[src/rtl/imem_loader_pkg.sv]
// imem_loader_pkg: shared widths, state encoding and state-decode helpers for
// the instruction-memory boot loader. Optional feature macro used by the top:
// IMEM_LOADER_CHECKSUM_EN.
package imem_loader_pkg;

   localparam int LEN_W  = 16;   // width of the image word-count header
   localparam int BYTE_W = 8;    // stream byte width
   localparam int WORD_W = 32;   // IMEM word width

   typedef enum logic [2:0] {
      IDLE = 3'd0,
      LEN0 = 3'd1,
      LEN1 = 3'd2,
      DATA = 3'd3,
      CSUM = 3'd4,
      DONE = 3'd5,
      ERR  = 3'd6
   } state_e;

   // True for every state in which a load is in progress.
   function automatic logic is_busy_state(input state_e st);
      logic busy_v;
      case (st)
         LEN0, LEN1, DATA, CSUM: busy_v = 1'b1;
         default:                busy_v = 1'b0;
      endcase
      return busy_v;
   endfunction

   // True for the states in which a start pulse begins a new load.
   function automatic logic accepts_start(input state_e st);
      logic ok_v;
      case (st)
         IDLE, DONE, ERR: ok_v = 1'b1;
         default:         ok_v = 1'b0;
      endcase
      return ok_v;
   endfunction

endpackage

[src/rtl/imem_word_packer.sv]
// imem_word_packer: assembles a little-endian byte stream into 32-bit words.
// The first three bytes of a word are held in acc_r; on the fourth byte the
// completed word is presented combinationally together with a one-cycle
// word_valid pulse, so the caller can register it in the same edge.
module imem_word_packer
   import imem_loader_pkg::*;
(
   input  logic              clk,
   input  logic              rst_n,
   input  logic              clear,
   input  logic              byte_valid,
   input  logic [BYTE_W-1:0] byte_data,
   output logic              word_valid,
   output logic [WORD_W-1:0] word
);

   logic [1:0]               byte_cnt_r;
   logic [WORD_W-BYTE_W-1:0] acc_r;

   // Byte-lane counter and storage of the three low bytes of the current word
   always_ff @(posedge clk or negedge rst_n) begin
      if (!rst_n) begin
         byte_cnt_r <= 2'd0;
         acc_r      <= 24'h00_0000;
      end else if (clear) begin
         byte_cnt_r <= 2'd0;
         acc_r      <= 24'h00_0000;
      end else if (byte_valid) begin
         case (byte_cnt_r)
            2'd0:    acc_r[7:0]   <= byte_data;
            2'd1:    acc_r[15:8]  <= byte_data;
            2'd2:    acc_r[23:16] <= byte_data;
            default: acc_r        <= acc_r;
         endcase
         // lane 3 rolls over to lane 0: the word is complete
         byte_cnt_r <= byte_cnt_r + 2'd1;
      end else begin
         byte_cnt_r <= byte_cnt_r;
         acc_r      <= acc_r;
      end
   end

   // Present the completed word while its top byte is on the input
   always_comb begin
      word_valid = byte_valid && !clear && (byte_cnt_r == 2'd3);
      word       = {byte_data, acc_r};
   end

endmodule

[src/rtl/imem_loader.sv]
// imem_loader: boot-time instruction-memory programmer.
// Accepts a byte stream made of a 16-bit little-endian word count N followed by
// N little-endian 32-bit words, writes them to IMEM from BASE_ADDR upward and
// holds the core in reset until the whole image is in place.
// Optional feature: define IMEM_LOADER_CHECKSUM_EN to require a trailing
// 32-bit word equal to the XOR of all payload words before DONE is reached.
module imem_loader
   import imem_loader_pkg::*;
#(
   parameter logic [31:0] BASE_ADDR = 32'h0000_1000,
   parameter int          DEPTH     = 64
) (
   input  logic        clk,
   input  logic        rst_n,
   input  logic        start,
   input  logic        s_valid,
   input  logic [7:0]  s_data,
   output logic        s_ready,
   output logic        imem_we,
   output logic [31:0] imem_addr,
   output logic [31:0] imem_wdata,
   output logic        cpu_rst_n,
   output logic        busy,
   output logic        done,
   output logic        error
);

   localparam int CNT_W = $clog2(DEPTH + 1);

`ifdef IMEM_LOADER_CHECKSUM_EN
   localparam state_e POST_DATA = CSUM;
`else
   localparam state_e POST_DATA = DONE;
`endif

   state_e              state_r;
   state_e              next_state_s;

   logic [BYTE_W-1:0]   len_lo_r;
   logic [LEN_W-1:0]    len_s;
   logic                len_ok_s;
   logic [CNT_W-1:0]    word_cnt_r;

   logic                accept_s;
   logic                start_ok_s;
   logic                pk_in_s;
   logic                pk_valid_s;
   logic [WORD_W-1:0]   pk_word_s;
   logic                last_byte_s;
   logic                last_write_s;
   logic                ready_next_s;
   logic                csum_match_s;

   logic                s_ready_r;
   logic                imem_we_r;
   logic [31:0]         imem_addr_r;
   logic [31:0]         imem_wdata_r;
   logic                cpu_rst_n_r;
   logic                busy_r;
   logic                done_r;
   logic                error_r;

   // The packer restarts at lane 0 whenever a new load begins.
   imem_word_packer u_packer (
      .clk        (clk),
      .rst_n      (rst_n),
      .clear      (start_ok_s),
      .byte_valid (pk_in_s),
      .byte_data  (s_data),
      .word_valid (pk_valid_s),
      .word       (pk_word_s)
   );

   // Handshake, header and word-count qualifiers
   always_comb begin
      accept_s     = s_valid && s_ready_r;
      start_ok_s   = start && accepts_start(state_r);
      len_s        = {s_data, len_lo_r};
      len_ok_s     = (len_s <= LEN_W'(DEPTH));
      pk_in_s      = accept_s && ((state_r == DATA) || (state_r == CSUM));
      // the 4th byte of the final word: stop taking bytes during its write cycle
      last_byte_s  = (state_r == DATA) && pk_valid_s && (word_cnt_r == CNT_W'(1));
      last_write_s = imem_we_r && (word_cnt_r == CNT_W'(1));
   end

`ifdef IMEM_LOADER_CHECKSUM_EN
   logic [WORD_W-1:0] csum_r;

   // Running XOR of every payload word of the current load
   always_ff @(posedge clk or negedge rst_n) begin
      if (!rst_n) begin
         csum_r <= 32'h0000_0000;
      end else if (start_ok_s) begin
         csum_r <= 32'h0000_0000;
      end else if ((state_r == DATA) && pk_valid_s) begin
         csum_r <= csum_r ^ pk_word_s;
      end else begin
         csum_r <= csum_r;
      end
   end

   // Trailing checksum word compared against the running XOR
   always_comb begin
      csum_match_s = (pk_word_s == csum_r);
   end
`else
   // No checksum stage in this build
   always_comb begin
      csum_match_s = 1'b0;
   end
`endif

   // FSM state register
   always_ff @(posedge clk or negedge rst_n) begin
      if (!rst_n) begin
         state_r <= IDLE;
      end else begin
         state_r <= next_state_s;
      end
   end

   // FSM next-state logic
   always_comb begin
      next_state_s = state_r;
      case (state_r)
         IDLE, DONE, ERR: begin
            if (start_ok_s) begin
               next_state_s = LEN0;
            end else begin
               next_state_s = state_r;
            end
         end
         LEN0: begin
            if (accept_s) begin
               next_state_s = LEN1;
            end else begin
               next_state_s = LEN0;
            end
         end
         LEN1: begin
            if (!accept_s) begin
               next_state_s = LEN1;
            end else if (len_s == {LEN_W{1'b0}}) begin
               next_state_s = POST_DATA;
            end else if (!len_ok_s) begin
               next_state_s = ERR;
            end else begin
               next_state_s = DATA;
            end
         end
         DATA: begin
            if (last_write_s) begin
               next_state_s = POST_DATA;
            end else begin
               next_state_s = DATA;
            end
         end
         CSUM: begin
`ifdef IMEM_LOADER_CHECKSUM_EN
            if (!pk_valid_s) begin
               next_state_s = CSUM;
            end else if (csum_match_s) begin
               next_state_s = DONE;
            end else begin
               next_state_s = ERR;
            end
`else
            // unreachable without the checksum stage; fail safe
            next_state_s = ERR;
`endif
         end
         default: next_state_s = IDLE;
      endcase
   end

   // Low header byte capture
   always_ff @(posedge clk or negedge rst_n) begin
      if (!rst_n) begin
         len_lo_r <= 8'h00;
      end else if ((state_r == LEN0) && accept_s) begin
         len_lo_r <= s_data;
      end else begin
         len_lo_r <= len_lo_r;
      end
   end

   // Remaining-word counter: loaded from the header, decremented per write
   always_ff @(posedge clk or negedge rst_n) begin
      if (!rst_n) begin
         word_cnt_r <= {CNT_W{1'b0}};
      end else if ((state_r == LEN1) && accept_s && len_ok_s) begin
         word_cnt_r <= len_s[CNT_W-1:0];
      end else if (imem_we_r) begin
         word_cnt_r <= word_cnt_r - CNT_W'(1);
      end else begin
         word_cnt_r <= word_cnt_r;
      end
   end

   // IMEM write port: strobe, data and post-incremented word address
   always_ff @(posedge clk or negedge rst_n) begin
      if (!rst_n) begin
         imem_we_r    <= 1'b0;
         imem_addr_r  <= BASE_ADDR;
         imem_wdata_r <= 32'h0000_0000;
      end else begin
         imem_we_r <= (state_r == DATA) && pk_valid_s;
         if ((state_r == DATA) && pk_valid_s) begin
            imem_wdata_r <= pk_word_s;
         end else begin
            imem_wdata_r <= imem_wdata_r;
         end
         if (start_ok_s) begin
            imem_addr_r <= BASE_ADDR;
         end else if (imem_we_r) begin
            imem_addr_r <= imem_addr_r + 32'd4;
         end else begin
            imem_addr_r <= imem_addr_r;
         end
      end
   end

   // Stream-ready decode for the coming cycle
   always_comb begin
      ready_next_s = is_busy_state(next_state_s) && !last_byte_s;
   end

   // Status and control outputs registered from the next state
   always_ff @(posedge clk or negedge rst_n) begin
      if (!rst_n) begin
         s_ready_r   <= 1'b0;
         cpu_rst_n_r <= 1'b0;
         busy_r      <= 1'b0;
         done_r      <= 1'b0;
         error_r     <= 1'b0;
      end else begin
         s_ready_r   <= ready_next_s;
         cpu_rst_n_r <= (next_state_s == DONE);
         busy_r      <= is_busy_state(next_state_s);
         done_r      <= (next_state_s == DONE);
         error_r     <= (next_state_s == ERR);
      end
   end

   assign s_ready    = s_ready_r;
   assign imem_we    = imem_we_r;
   assign imem_addr  = imem_addr_r;
   assign imem_wdata = imem_wdata_r;
   assign cpu_rst_n  = cpu_rst_n_r;
   assign busy       = busy_r;
   assign done       = done_r;
   assign error      = error_r;

endmodule

[config.mk]
export PLATFORM = ihp-sg13g2
export DESIGN_NAME = imem_loader
export DESIGN_NICKNAME = d
export VERILOG_FILES = /design/src/rtl/imem_loader_pkg.sv /design/src/rtl/imem_word_packer.sv /design/src/rtl/imem_loader.sv
export SDC_FILE = /design/constraint.sdc
export NUM_CORES = 1
export LEC_CHECK = 0
export BUFFER_PORTS_ARGS = -buffer_cell sg13g2_buf_4
export CAP_MARGIN = 20
export CORE_MARGIN = 25
export CORE_UTILIZATION = 50
export DETAILED_ROUTE_END_ITERATION = 8
export PLACE_DENSITY = 0.77
export SLEW_MARGIN = 15
export SYNTH_ARGS = -nofsm -noshare
export SYNTH_HDL_FRONTEND = slang
export SYNTH_SLANG_ARGS = --single-unit
export TNS_END_PERCENT = 30
[constraint.sdc]
create_clock -name clk -period 1.4 [get_ports clk]
set_input_delay 0.14 -clock clk [delete_from_list [all_inputs] [get_ports clk]]
set_output_delay 0.14 -clock clk [all_outputs]
set_load 0.01 [all_outputs]
-- Yosys cells after proc, flatten, opt, wreduce, memory -nomap -nowiden
Cells that the tools add are included.
- flip-flop bits (word level): 113
- output and inout port bits: 70
- add/subtract/negate cells: 3
- magnitude comparators: 1
- eq/ne operators: 16
- muxes and demuxes: 20
- reductions and logical operators: 29
- operators with widths (operator ; count):
    $mux 32 ; 2
    $mux 24 ; 2
    $add 32x3->32 const B ; 1
    $mux 8 ; 3
    $eq 3x3->1 const B ; 6
    $le 16x7->1 const B ; 1
    $logic_not 16->1 ; 1
    $mux 3 ; 5
    $pmux 3 s5 ; 1
    $mux 7 ; 2
    $eq 3x2->1 const B ; 4
    $logic_and 1x1->1 ; 12
    $reduce_bool 2->1 ; 6
    $eq 7x1->1 const B ; 1
    $sub 7x1->7 const B ; 1
    $eq 3x1->1 const B ; 2
    $mux 2 ; 3
    $reduce_and 2->1 ; 3
    $eq 2x2->1 const B ; 2
    $reduce_or 4->1 ; 1
    $logic_not 3->1 ; 1
    $reduce_or 3->1 ; 1
    $add 2x1->2 const B ; 1
    $eq 2x1->1 const B ; 1
    4 further kinds ; 6

-- Logic depth before layout (Yosys ltp)
Gate-level depths: netlist of the first run.
- depth in word-level cells: 11
- depth in mapped cells: 8

-- By module
Synthesis of the first run repeated with hierarchy kept, for this count alone.
- cell total of the unflattened synthesis: 435
- area, all modules: 9139.1 um^2
- modules (own cells, without submodules) (module ; instances ; cells each ; area an instance (um^2) ; seq. area each (um^2)):
    imem_loader ; 1 ; 328 ; 6876.5 ; 4164.0
    imem_word_packer ; 1 ; 107 ; 2262.6 ; 1273.7

-- Least setup slack after synthesis of the first run
OpenSTA, ideal clock, no wires.
- kind: register to register
- start: register imem_we_r (netlist: imem_we)
- end: register imem_addr_r[28] (netlist: imem_addr[28])
- arrival time: 1.114 ns
- slack: 0.160 ns
- cell stages (with the launch flop): 9
- path buffers: 3
- clock period less this slack: 1.240 ns
- cell sequence: dfrbpq_1 -> buf_2 -> and4_1 -> buf_2 -> and3_1 -> nand4_1 -> buf_4 -> or3_1 -> a21oi_2
- cells in the longest elaborated chain, start to end: 1
- RTL lines (element ; RTL line ; text):
    start, declared ; imem_loader.sv:55 ; logic imem_we_r;
    start signal, assigned ; imem_loader.sv:207 ; imem_we_r <= (state_r == DATA) && pk_valid_s;
    $reduce_bool 2->1 (no source line) ; - ;
    end signal, assigned ; imem_loader.sv:216 ; imem_addr_r <= imem_addr_r + 32'd4;
    end signal, assigned ; imem_loader.sv:218 ; imem_addr_r <= imem_addr_r;
    end, declared ; imem_loader.sv:56 ; logic [31:0] imem_addr_r;
No other way between the ends.
A chain may end at the register's enable or synchronous reset.

-- Worst setup path after layout of the first run
- start: register state_r[2]
- end: register u_packer.acc_r[14]
- cells in the longest elaborated chain, start to end: 6
- elaborated cells on any way between the ends: 14
- those cells by class: eq/ne: 4; mux: 2; reduce/logical: 8
- RTL lines (element ; RTL line ; text):
    start, declared ; imem_loader.sv:36 ; state_e state_r;
    start signal, assigned ; imem_loader.sv:118 ; state_r <= next_state_s;
    $eq 3x3->1 / $logic_not 3->1 (equally long branches) ; imem_loader_pkg.sv:33 ; case (st)
    $reduce_or 3->1 ; imem_loader_pkg.sv:33 ;
    $mux 1 ; imem_loader_pkg.sv:33 ;
    $logic_and 1x1->1 ; imem_loader.sv:77 ; start_ok_s = start && accepts_start(state_r);
    $reduce_bool 2->1 (no source line) ; - ;
    $reduce_and 2->1 (no source line) ; - ;
    end signal, assigned ; imem_word_packer.sv:31 ; 2'd1: acc_r[15:8] <= byte_data;
    end signal, assigned ; imem_word_packer.sv:33 ; default: acc_r <= acc_r;
    end signal, assigned ; imem_word_packer.sv:39 ; acc_r <= acc_r;
    end, declared ; imem_word_packer.sv:18 ; logic [WORD_W-BYTE_W-1:0] acc_r;
Several ways; a longest one is shown, not always the timed one.

==> results of run 1 <==
[worst paths after layout]
kind / cells after the start / to
setup / recovery: 6 / u_packer.acc_r[14]
hold / removal: 2 / imem_wdata[26]
setup reg to reg: 6 / u_packer.acc_r[14]
hold reg to reg: 2 / word_cnt_r[1]
max in group asynchronous: 3 / imem_addr[25]
min in group asynchronous: 2 / imem_wdata[7]
[cells in the final DEF (no fill, tap or decap), types with 8 or more instances in the layout]
master | Yosys | final
nand4_1 | 13 | 13
buf_2 | 13 | 9
mux2_1 | 65 | 65
dfrbpq_1 | 111 | 111
and2_1 | 28 | 28
xnor2_1 | 13 | 13
inv_1 | 12 | 13
nor2_1 | 32 | 32
buf_4 | 4 | 85
nand2_1 | 18 | 17
nand3_1 | 9 | 9
buf_8 | 0 | 16
o21ai_1 | 18 | 18
xor2_1 | 17 | 17
buf_1 | 9 | 44
a21oi_1 | 8 | 8
[synthesized netlist by cell type (all sizes together), types with 8 or more instances]
cell / number
dfrbpq: 111
mux2: 65
nor2: 32
and2: 28
buf: 26
nand2: 18
o21ai: 18
xor2: 17
nand4: 13
xnor2: 13
a21oi: 12
inv: 12
nand3: 9
or3: 8
[worst max-delay path, delay by kind of cell (launching register included)]
kind                   cells  cell delay [ns]
AND/OR/NAND/NOR            3             0.51
flip-flops                 1             0.22
AO/OA/AOI/OAI              1             0.16
buffers and inverters      1             0.15
multiplexers               1             0.15
[routing by layer]
layer	share of wire	vias to the layer above
Metal1	-	1816
Metal2	0.51	1558
Metal3	0.47	54
Metal4	0.018	0
Metal5	0	-
[metrics by stage]
step	utilization	power (mW)
finish	0.614	8.10
global route	0.614	8.40
CTS	0.613	8.15
detailed placement	0.590	6.57
global placement	0.590	6.53
floorplan	-	6.04
[logic make-up after synthesis]
kind of cell | count (synthesis)
AO/OA/AOI/OAI | 38
other | 1
flip-flops | 111
AND/OR/NAND/NOR | 143
buffers and inverters | 38
multiplexers | 65
XOR/XNOR | 30
[flip-flops by register name, indices dropped and copies added (netlist names)]
register             count
word_cnt_r               7
imem_wdata              32
error                    1
u_packer.acc_r          24
len_lo_r                 8
imem_we                  1
busy                     1
done                     1
u_packer.byte_cnt_r      2
s_ready                  1
imem_addr               30
state_r                  3
[area by class of cell]
type / count / area, sq um
inverter: 12 / 65.3
timing repair buffer: 137 / 1620
tie: 2 / 14.5
multi-input combinational: 276 / 3390
clock inverter: 1 / 5.44
clock buffer: 17 / 392
fill: 860 / 6850
sequential: 111 / 5440
[power breakdown]
group / total, mW / internal [mW] / switching, mW
Sequential: 5.21 / 4.99 / 0.217
Combinational: 1.31 / 0.699 / 0.615
Clock: 1.58 / 0.865 / 0.712
==> results.cfg, run 1 <==
[worst_setup_path]
rrSetupSlack_ns = 0.09
crit_path_max_incr_delay_ns = 0.23
critPathSlowestCell = nand3b_1
cp_max_fo = 6
end_kind = flip-flop
arrival_ns = 1.54
crit_chain = nand3b_1, o21ai_1, nand4_1, buf_2, mux2_1, and2_1
r2r-start = state_r[2]
worstSetupStartpoint = state_r[2]
worstPathRequired_ns = 1.62
crit_type = flip-flop to flip-flop
start_kind = flip-flop

[timing]
skew_ns = 0.00427
tns_ns = 0
fmax_mhz = 761
whs_ns = 0.0242
slew_headroom = 0.908
fin_crit_sh = 0.938
drv_fanout = 1
finalCriticalPeriod_ns = 1.31
finalSetupViolations = 0
hold_violations = 0
setup_slack_ns = 0.0862
tightest_slew_ns = 0.230
slew_violations = 0
grt_setup_unrepaired = yes

[yosys]
seq_area_frac_synth = 0.596
synth.area.mux_share = 0.129
ys.flop_type = dfrbpq_1
syn-cell-area_sq_um = 9120
synth_compound_area_frac = 0.0436
ys_seq_elements = 111
synth_top_area_share = 0.596
syn_area_per_cell_sq_um = 21.4
synth_xor_area_frac = 0.0477
yosysWarnings = 1
synth.top_cells.by_area = dfrbpq_1 (60%), mux2_1 (13%), and2_1 (2.8%), xor2_1 (2.7%), nor2_1 (2.5%)
yosys.area_share.simple = 0.149
yosys.area.top_type = dfrbpq_1
syn_inst = 426
ys_types = 33
synth_comb_area_leader = simple AND/OR/NAND/NOR gates

[grt]
antenna_found_initial = 0
gr-usage-metal2 = 0.161
grt_pass1_wl_um = 25600
grt_usage = 0.0662
grt_overflow = 0
metal3_usage = 0.109
busiest_layer = Metal2
grt_pass1_vias = 3742
grt_use_metal4 = 0.00119
grt_max_degree = 17

[place]
place.gp.congestion = 0.557
portBuffers = 79
place_hpwl_um = 12700
dp_cells = 538
pre_cts_ws_ns = 0.0414
placed_cell_area_sq_um = 10500

[clocking]
cts_hold_buf = 0
clkSinkCount = 111
clk_path_buf_depth = 2
root_buffer = buf_4
cts_resized = 0
cts_tree = built
insertion_delay_ns = 0.34
numCtsBuffers = 17
htree_num_levels = 4
path_clk_slew_ns = 0.04
postCtsSetupBuffers = 0

[layout]
final_nets = 569
syn2layout_area_growth_pct = 19.8
postLayoutCellArea_sq_um = 10900
drive_gt1_frac = 0.216
antennaDiodeCount = 0
final_cells = 556

[drt]
drc_errors = 0
dr.pass1.iters = 4
wl_metal3_um = 7740
viasPerCell = 6.17
wl_um = 16300
routed-wl-metal4_um = 301
vias = 3428
drtIter0Drc = 179
drtAntennaViolNets = 0
wire_per_inst_um = 29.3
drt-metal2-wl_um = 8260

[die]
design.core.area_sq_um = 17800
rows = 35
taps = 0
die_h_um = 185
dieArea_sq_um = 34200
initial_core_util = 0.513
ios = 82
die_w_um = 185

[outcome]
status = finished, violations left
violations = fanout limit

[job]
max-cap-violations = 0

[power_and_ir_drop]
p_leak_nw = 510
peakVddDrop_mv = 7.24
power_density_nw_per_um2 = 741

[min_path]
hold_start = s_data[2]
hold_class = input port to flip-flop
Note: power is estimated with default switching activity, not from simulation.
==> run 2: changes to the inputs <==
CORE_ASPECT_RATIO = 2   (was default)
==> results.cfg, run 2 (synthesis results as in run 1) <==
[outcome]
status = finished, violations left
violations = fanout limit

[drt]
wl_um = 17300
wire_per_inst_um = 30.8
dr.pass1.iters = 4
vias = 3576
drtAntennaViolNets = 0
viasPerCell = 6.37
drc_errors = 0
drtIter0Drc = 186

[timing]
whs_ns = 0.0715
slew_violations = 0
fmax_mhz = 743
finalCriticalPeriod_ns = 1.35
finalSetupViolations = 0
slew_headroom = 0.903
hold_violations = 0
setup_slack_ns = 0.0535
grt_setup_unrepaired = yes
fin_crit_sh = 0.962
drv_fanout = 1
skew_ns = 0.00525
tns_ns = 0
tightest_slew_ns = 0.244

[power_and_ir_drop]
peakVddDrop_mv = 9.76
p_sw_frac = 0.187
fin_total_pwr_mw = 9.11
p_switching_mw = 1.71
p_comb_frac = 0.145
power_density_nw_per_um2 = 806
p_clk_frac = 0.281
pwr-share-seq = 0.574
p_leak_nw = 509
p_int_mw = 7.40

[clocking]
cts_hold_buf = 0
cts_tree = built
htree_num_levels = 4
clkSinkCount = 111
insertion_delay_ns = 0.30
numCtsBuffers = 17
clk_path_buf_depth = 2
root_buffer = buf_8
path_clk_slew_ns = 0.03

[die]
ios = 82
design.core.area_sq_um = 18000
initial_core_util = 0.508
taps = 0
die_h_um = 241
rows = 50
die_w_um = 146
dieArea_sq_um = 35100

[grt]
grt_overflow = 0
antenna_found_initial = 0
grt_max_degree = 17
grt_pass1_vias = 3738
grt_pass1_wl_um = 26500
grt_usage = 0.0685

[layout]
antennaDiodeCount = 0
syn2layout_area_growth_pct = 24.0
final_cell_mix = dfrbpq_1 (111), buf_4 (83), mux2_1 (65)
final_nets = 574
nFillCells = 843
layout_commonest_cell = dfrbpq_1
drive_gt1_frac = 0.212
final_util = 0.629
largest_reg_flops = 32

[min_path]
hold_class = input port to flip-flop

[worst_setup_path]
cp_max_fo = 8
arrival_ns = 1.52
worstPathRequired_ns = 1.58
critPathSlowestCell = dfrbpq_1
crit_path_max_incr_delay_ns = 0.24
start_kind = flip-flop
end_kind = flip-flop
crit_type = flip-flop to flip-flop
crit_chain = nand3b_1, o21ai_1, nand4_1, buf_2, mux2_1, and2_1

[place]
place_hpwl_um = 13500
place.gp.congestion = 0.543
portBuffers = 79
pre_cts_ws_ns = 0.0120

[job]
max-cap-violations = 0
[run 2: routing by layer]
metal	GRT usage	vias to the layer above	wire length [um]
Metal1	-	1834	-
Metal2	0.179	1668	9350
Metal3	0.104	74	7440
Metal4	0.000263	0	472
Metal5	0	-	0
[run 2: area by class of cell]
| class | instances | area [sq um] | area share |
|---|---|---|---|
| repair buffers | 142 | 1650 | 0.146 |
| tie cells | 2 | 14.5 | 0.00128 |
| flip-flops and latches | 111 | 5440 | 0.481 |
| clock buffers | 17 | 749 | 0.0663 |
| multi-input cells | 276 | 3380 | 0.299 |
| inverters | 12 | 65.3 | 0.00578 |
| clock inverters | 1 | 5.44 | 0.000481 |
[run 2: through the flow]
stage / instances / area [sq um]
floorplan: 427 / 9130
global placement: 539 / 10500
detailed placement: 539 / 10500
CTS: 557 / 11200
global route: 561 / 11300
finish: 561 / 11300
[run 2: final timing paths]
check | start | endpoint | slack, ns | cells past startpoint
worst min-delay path | s_data[3] | imem_wdata[27] | 0.07 | 2
worst max-delay path | state_r[1] | u_packer.acc_r[21] | 0.05 | 6
min in group asynchronous | rst_n | imem_addr[7] | 0.18 | 2
worst min register to register | u_packer.acc_r[0] | u_packer.acc_r[0] | 0.32 | 1
max in group asynchronous | rst_n | imem_wdata[22] | 0.86 | 3
worst max register to register | state_r[1] | u_packer.acc_r[21] | 0.05 | 6
[run 2: timing repair]
item | in CTS | in global routing
gates resized for setup | 0 | 4
setup endpoints to repair | 0 | 49
setup buffers | 0 | 4
endpoints found under the hold margin | 0 | 0
[run 2: power groups by stage]
| stage | Combinational, mW | Clock [mW] | Sequential, mW |
|---|---|---|---|
| 2_1_floorplan | 0.844 | 0 | 5.20 |
| 3_3_place_gp | 1.24 | 0 | 5.27 |
| 3_5_place_dp | 1.28 | 0 | 5.28 |
| 4_1_cts | 1.29 | 2.59 | 5.24 |
| 5_1_grt | 1.44 | 2.70 | 5.28 |
| 6_report | 1.32 | 2.56 | 5.23 |
[run 2: critical path, delay by kind of cell, from the launching register on]
family	cells	cell delay (ns)
buf+inv	1	0.18
flops	1	0.24
compound gates	1	0.17
simple gates	3	0.48
mux	1	0.16
==> run 3: changes to the inputs <==
CORE_UTILIZATION = 56   (was 50)
PLACE_DENSITY = 0.84   (was 0.77)
==> results.cfg, run 3 (synthesis results as in run 1) <==
[outcome]
status = finished, violations left
violations = fanout limit

[drt]
drc_errors = 0
vias = 3570
dr.pass1.iters = 4
wire_per_inst_um = 30.5
drtIter0Drc = 205
wl_um = 17100
viasPerCell = 6.35
drtAntennaViolNets = 0

[power_and_ir_drop]
p_clk_frac = 0.281
fin_total_pwr_mw = 9.11
p_sw_frac = 0.187
p_leak_nw = 385
peakVddDrop_mv = 7.54
p_comb_frac = 0.144
pwr-share-seq = 0.574
power_density_nw_per_um2 = 805
p_int_mw = 7.40
p_switching_mw = 1.70

[clocking]
htree_num_levels = 4
insertion_delay_ns = 0.30
numCtsBuffers = 17
path_clk_slew_ns = 0.03
root_buffer = buf_8
clkSinkCount = 111
clk_path_buf_depth = 2
cts_hold_buf = 0
cts_tree = built

[layout]
postLayoutCellArea_sq_um = 11300
final_cell_mix = dfrbpq_1 (111), buf_4 (82), mux2_1 (65)
final_nets = 575
drive_gt1_frac = 0.210
largest_reg_flops = 32
antennaDiodeCount = 0
layout_commonest_cell = dfrbpq_1
syn2layout_area_growth_pct = 24.0

[grt]
grt_overflow = 0
grt_pass1_wl_um = 26200
antenna_found_initial = 0
grt_max_degree = 17
grt_pass1_vias = 3739
grt_usage = 0.0741

[timing]
finalSetupViolations = 0
tightest_slew_ns = 0.259
slew_violations = 0
tns_ns = 0
whs_ns = 0.0516
fin_crit_sh = 0.991
skew_ns = 0.00447
fmax_mhz = 721
finalCriticalPeriod_ns = 1.39
slew_headroom = 0.897
drv_fanout = 1
setup_slack_ns = 0.0132
hold_violations = 0

[die]
initial_core_util = 0.572
rows = 47
ios = 82
taps = 0
design.core.area_sq_um = 15900
die_w_um = 140
die_h_um = 230
dieArea_sq_um = 32300

[worst_setup_path]
end_kind = flip-flop
cp_max_fo = 8
arrival_ns = 1.57
crit_path_max_incr_delay_ns = 0.23
worstPathRequired_ns = 1.58
crit_type = flip-flop to flip-flop
crit_chain = nand3b_1, o21ai_1, nand4_1, buf_2, mux2_1, and2_1
critPathSlowestCell = dfrbpq_1
start_kind = flip-flop

[place]
pre_cts_ws_ns = 0.0374
placed_cell_area_sq_um = 10500
place_hpwl_um = 13500
place.gp.congestion = 0.534
portBuffers = 79

[job]
max-cap-violations = 0

[min_path]
hold_class = input port to asynchronous set/reset pin
## run 3: cell types whose count changed in the layout (fill, tap and decap cells not counted), sizes merged
| cell | delta |
|---|---|
| buf | +1 |
## run 3: layer usage
| layer | vias to the layer above | wire length [um] | track usage | share of wire |
|---|---|---|---|---|
| Metal1 | 1833 | - | - | - |
| Metal2 | 1656 | 9610 | 0.201 | 0.56 |
| Metal3 | 81 | 7030 | 0.105 | 0.41 |
| Metal4 | 0 | 471 | 0.000844 | 0.028 |
| Metal5 | - | 0 | 0 | 0 |
## run 3: final cells by class
class	instances	area [sq um]
timing repair buffer	143	1650
clock buffer	17	749
multi-input combinational	276	3390
tie	2	14.5
fill	667	4640
inverter	12	65.3
sequential	111	5440
clock inverter	1	5.44
## run 3: worst paths after layout
kind / to / depth (start not counted) / from / slack (ns)
min in group clk: len_lo_r[5] / 2 / s_data[5] / 0.06
worst min register to register: word_cnt_r[4] / 2 / len_lo_r[4] / 0.30
worst max register to register: u_packer.acc_r[13] / 6 / state_r[2] / 0.01
max in group asynchronous: imem_addr[22] / 3 / rst_n / 0.87
worst max-delay path: u_packer.acc_r[13] / 6 / state_r[2] / 0.01
worst min-delay path: u_packer.acc_r[22] / 1 / rst_n / 0.05
## run 3: critical path: cells and delay by family, from the launching register on
family | cells | cell delay, ns
buffers and inverters | 1 | 0.19
AO/OA/AOI/OAI | 1 | 0.15
flip-flops | 1 | 0.23
AND/OR/NAND/NOR | 3 | 0.52
multiplexers | 1 | 0.17
## run 3: repair_timing
action	CTS	global route
resized for setup	0	3
endpoints found under the setup margin	0	60
setup buffers	0	3
## run 3: power by group through the flow
| stage | Clock (mW) | Sequential, mW | Combinational, mW |
|---|---|---|---|
| finish | 2.56 | 5.23 | 1.31 |
| global route | 2.71 | 5.27 | 1.43 |
| CTS | 2.60 | 5.24 | 1.29 |
| detailed placement | 0 | 5.27 | 1.28 |
| global placement | 0 | 5.26 | 1.23 |
| floorplan | 0 | 5.20 | 0.844 |
## run 3: stage by stage
| step | std cells | util |
|---|---|---|
| 2_1_floorplan | 427 | - |
| 3_3_place_gp | 541 | 0.659 |
| 3_5_place_dp | 541 | 0.659 |
| 4_1_cts | 559 | 0.706 |
| 5_1_grt | 562 | 0.709 |
| 6_report | 562 | 0.709 |
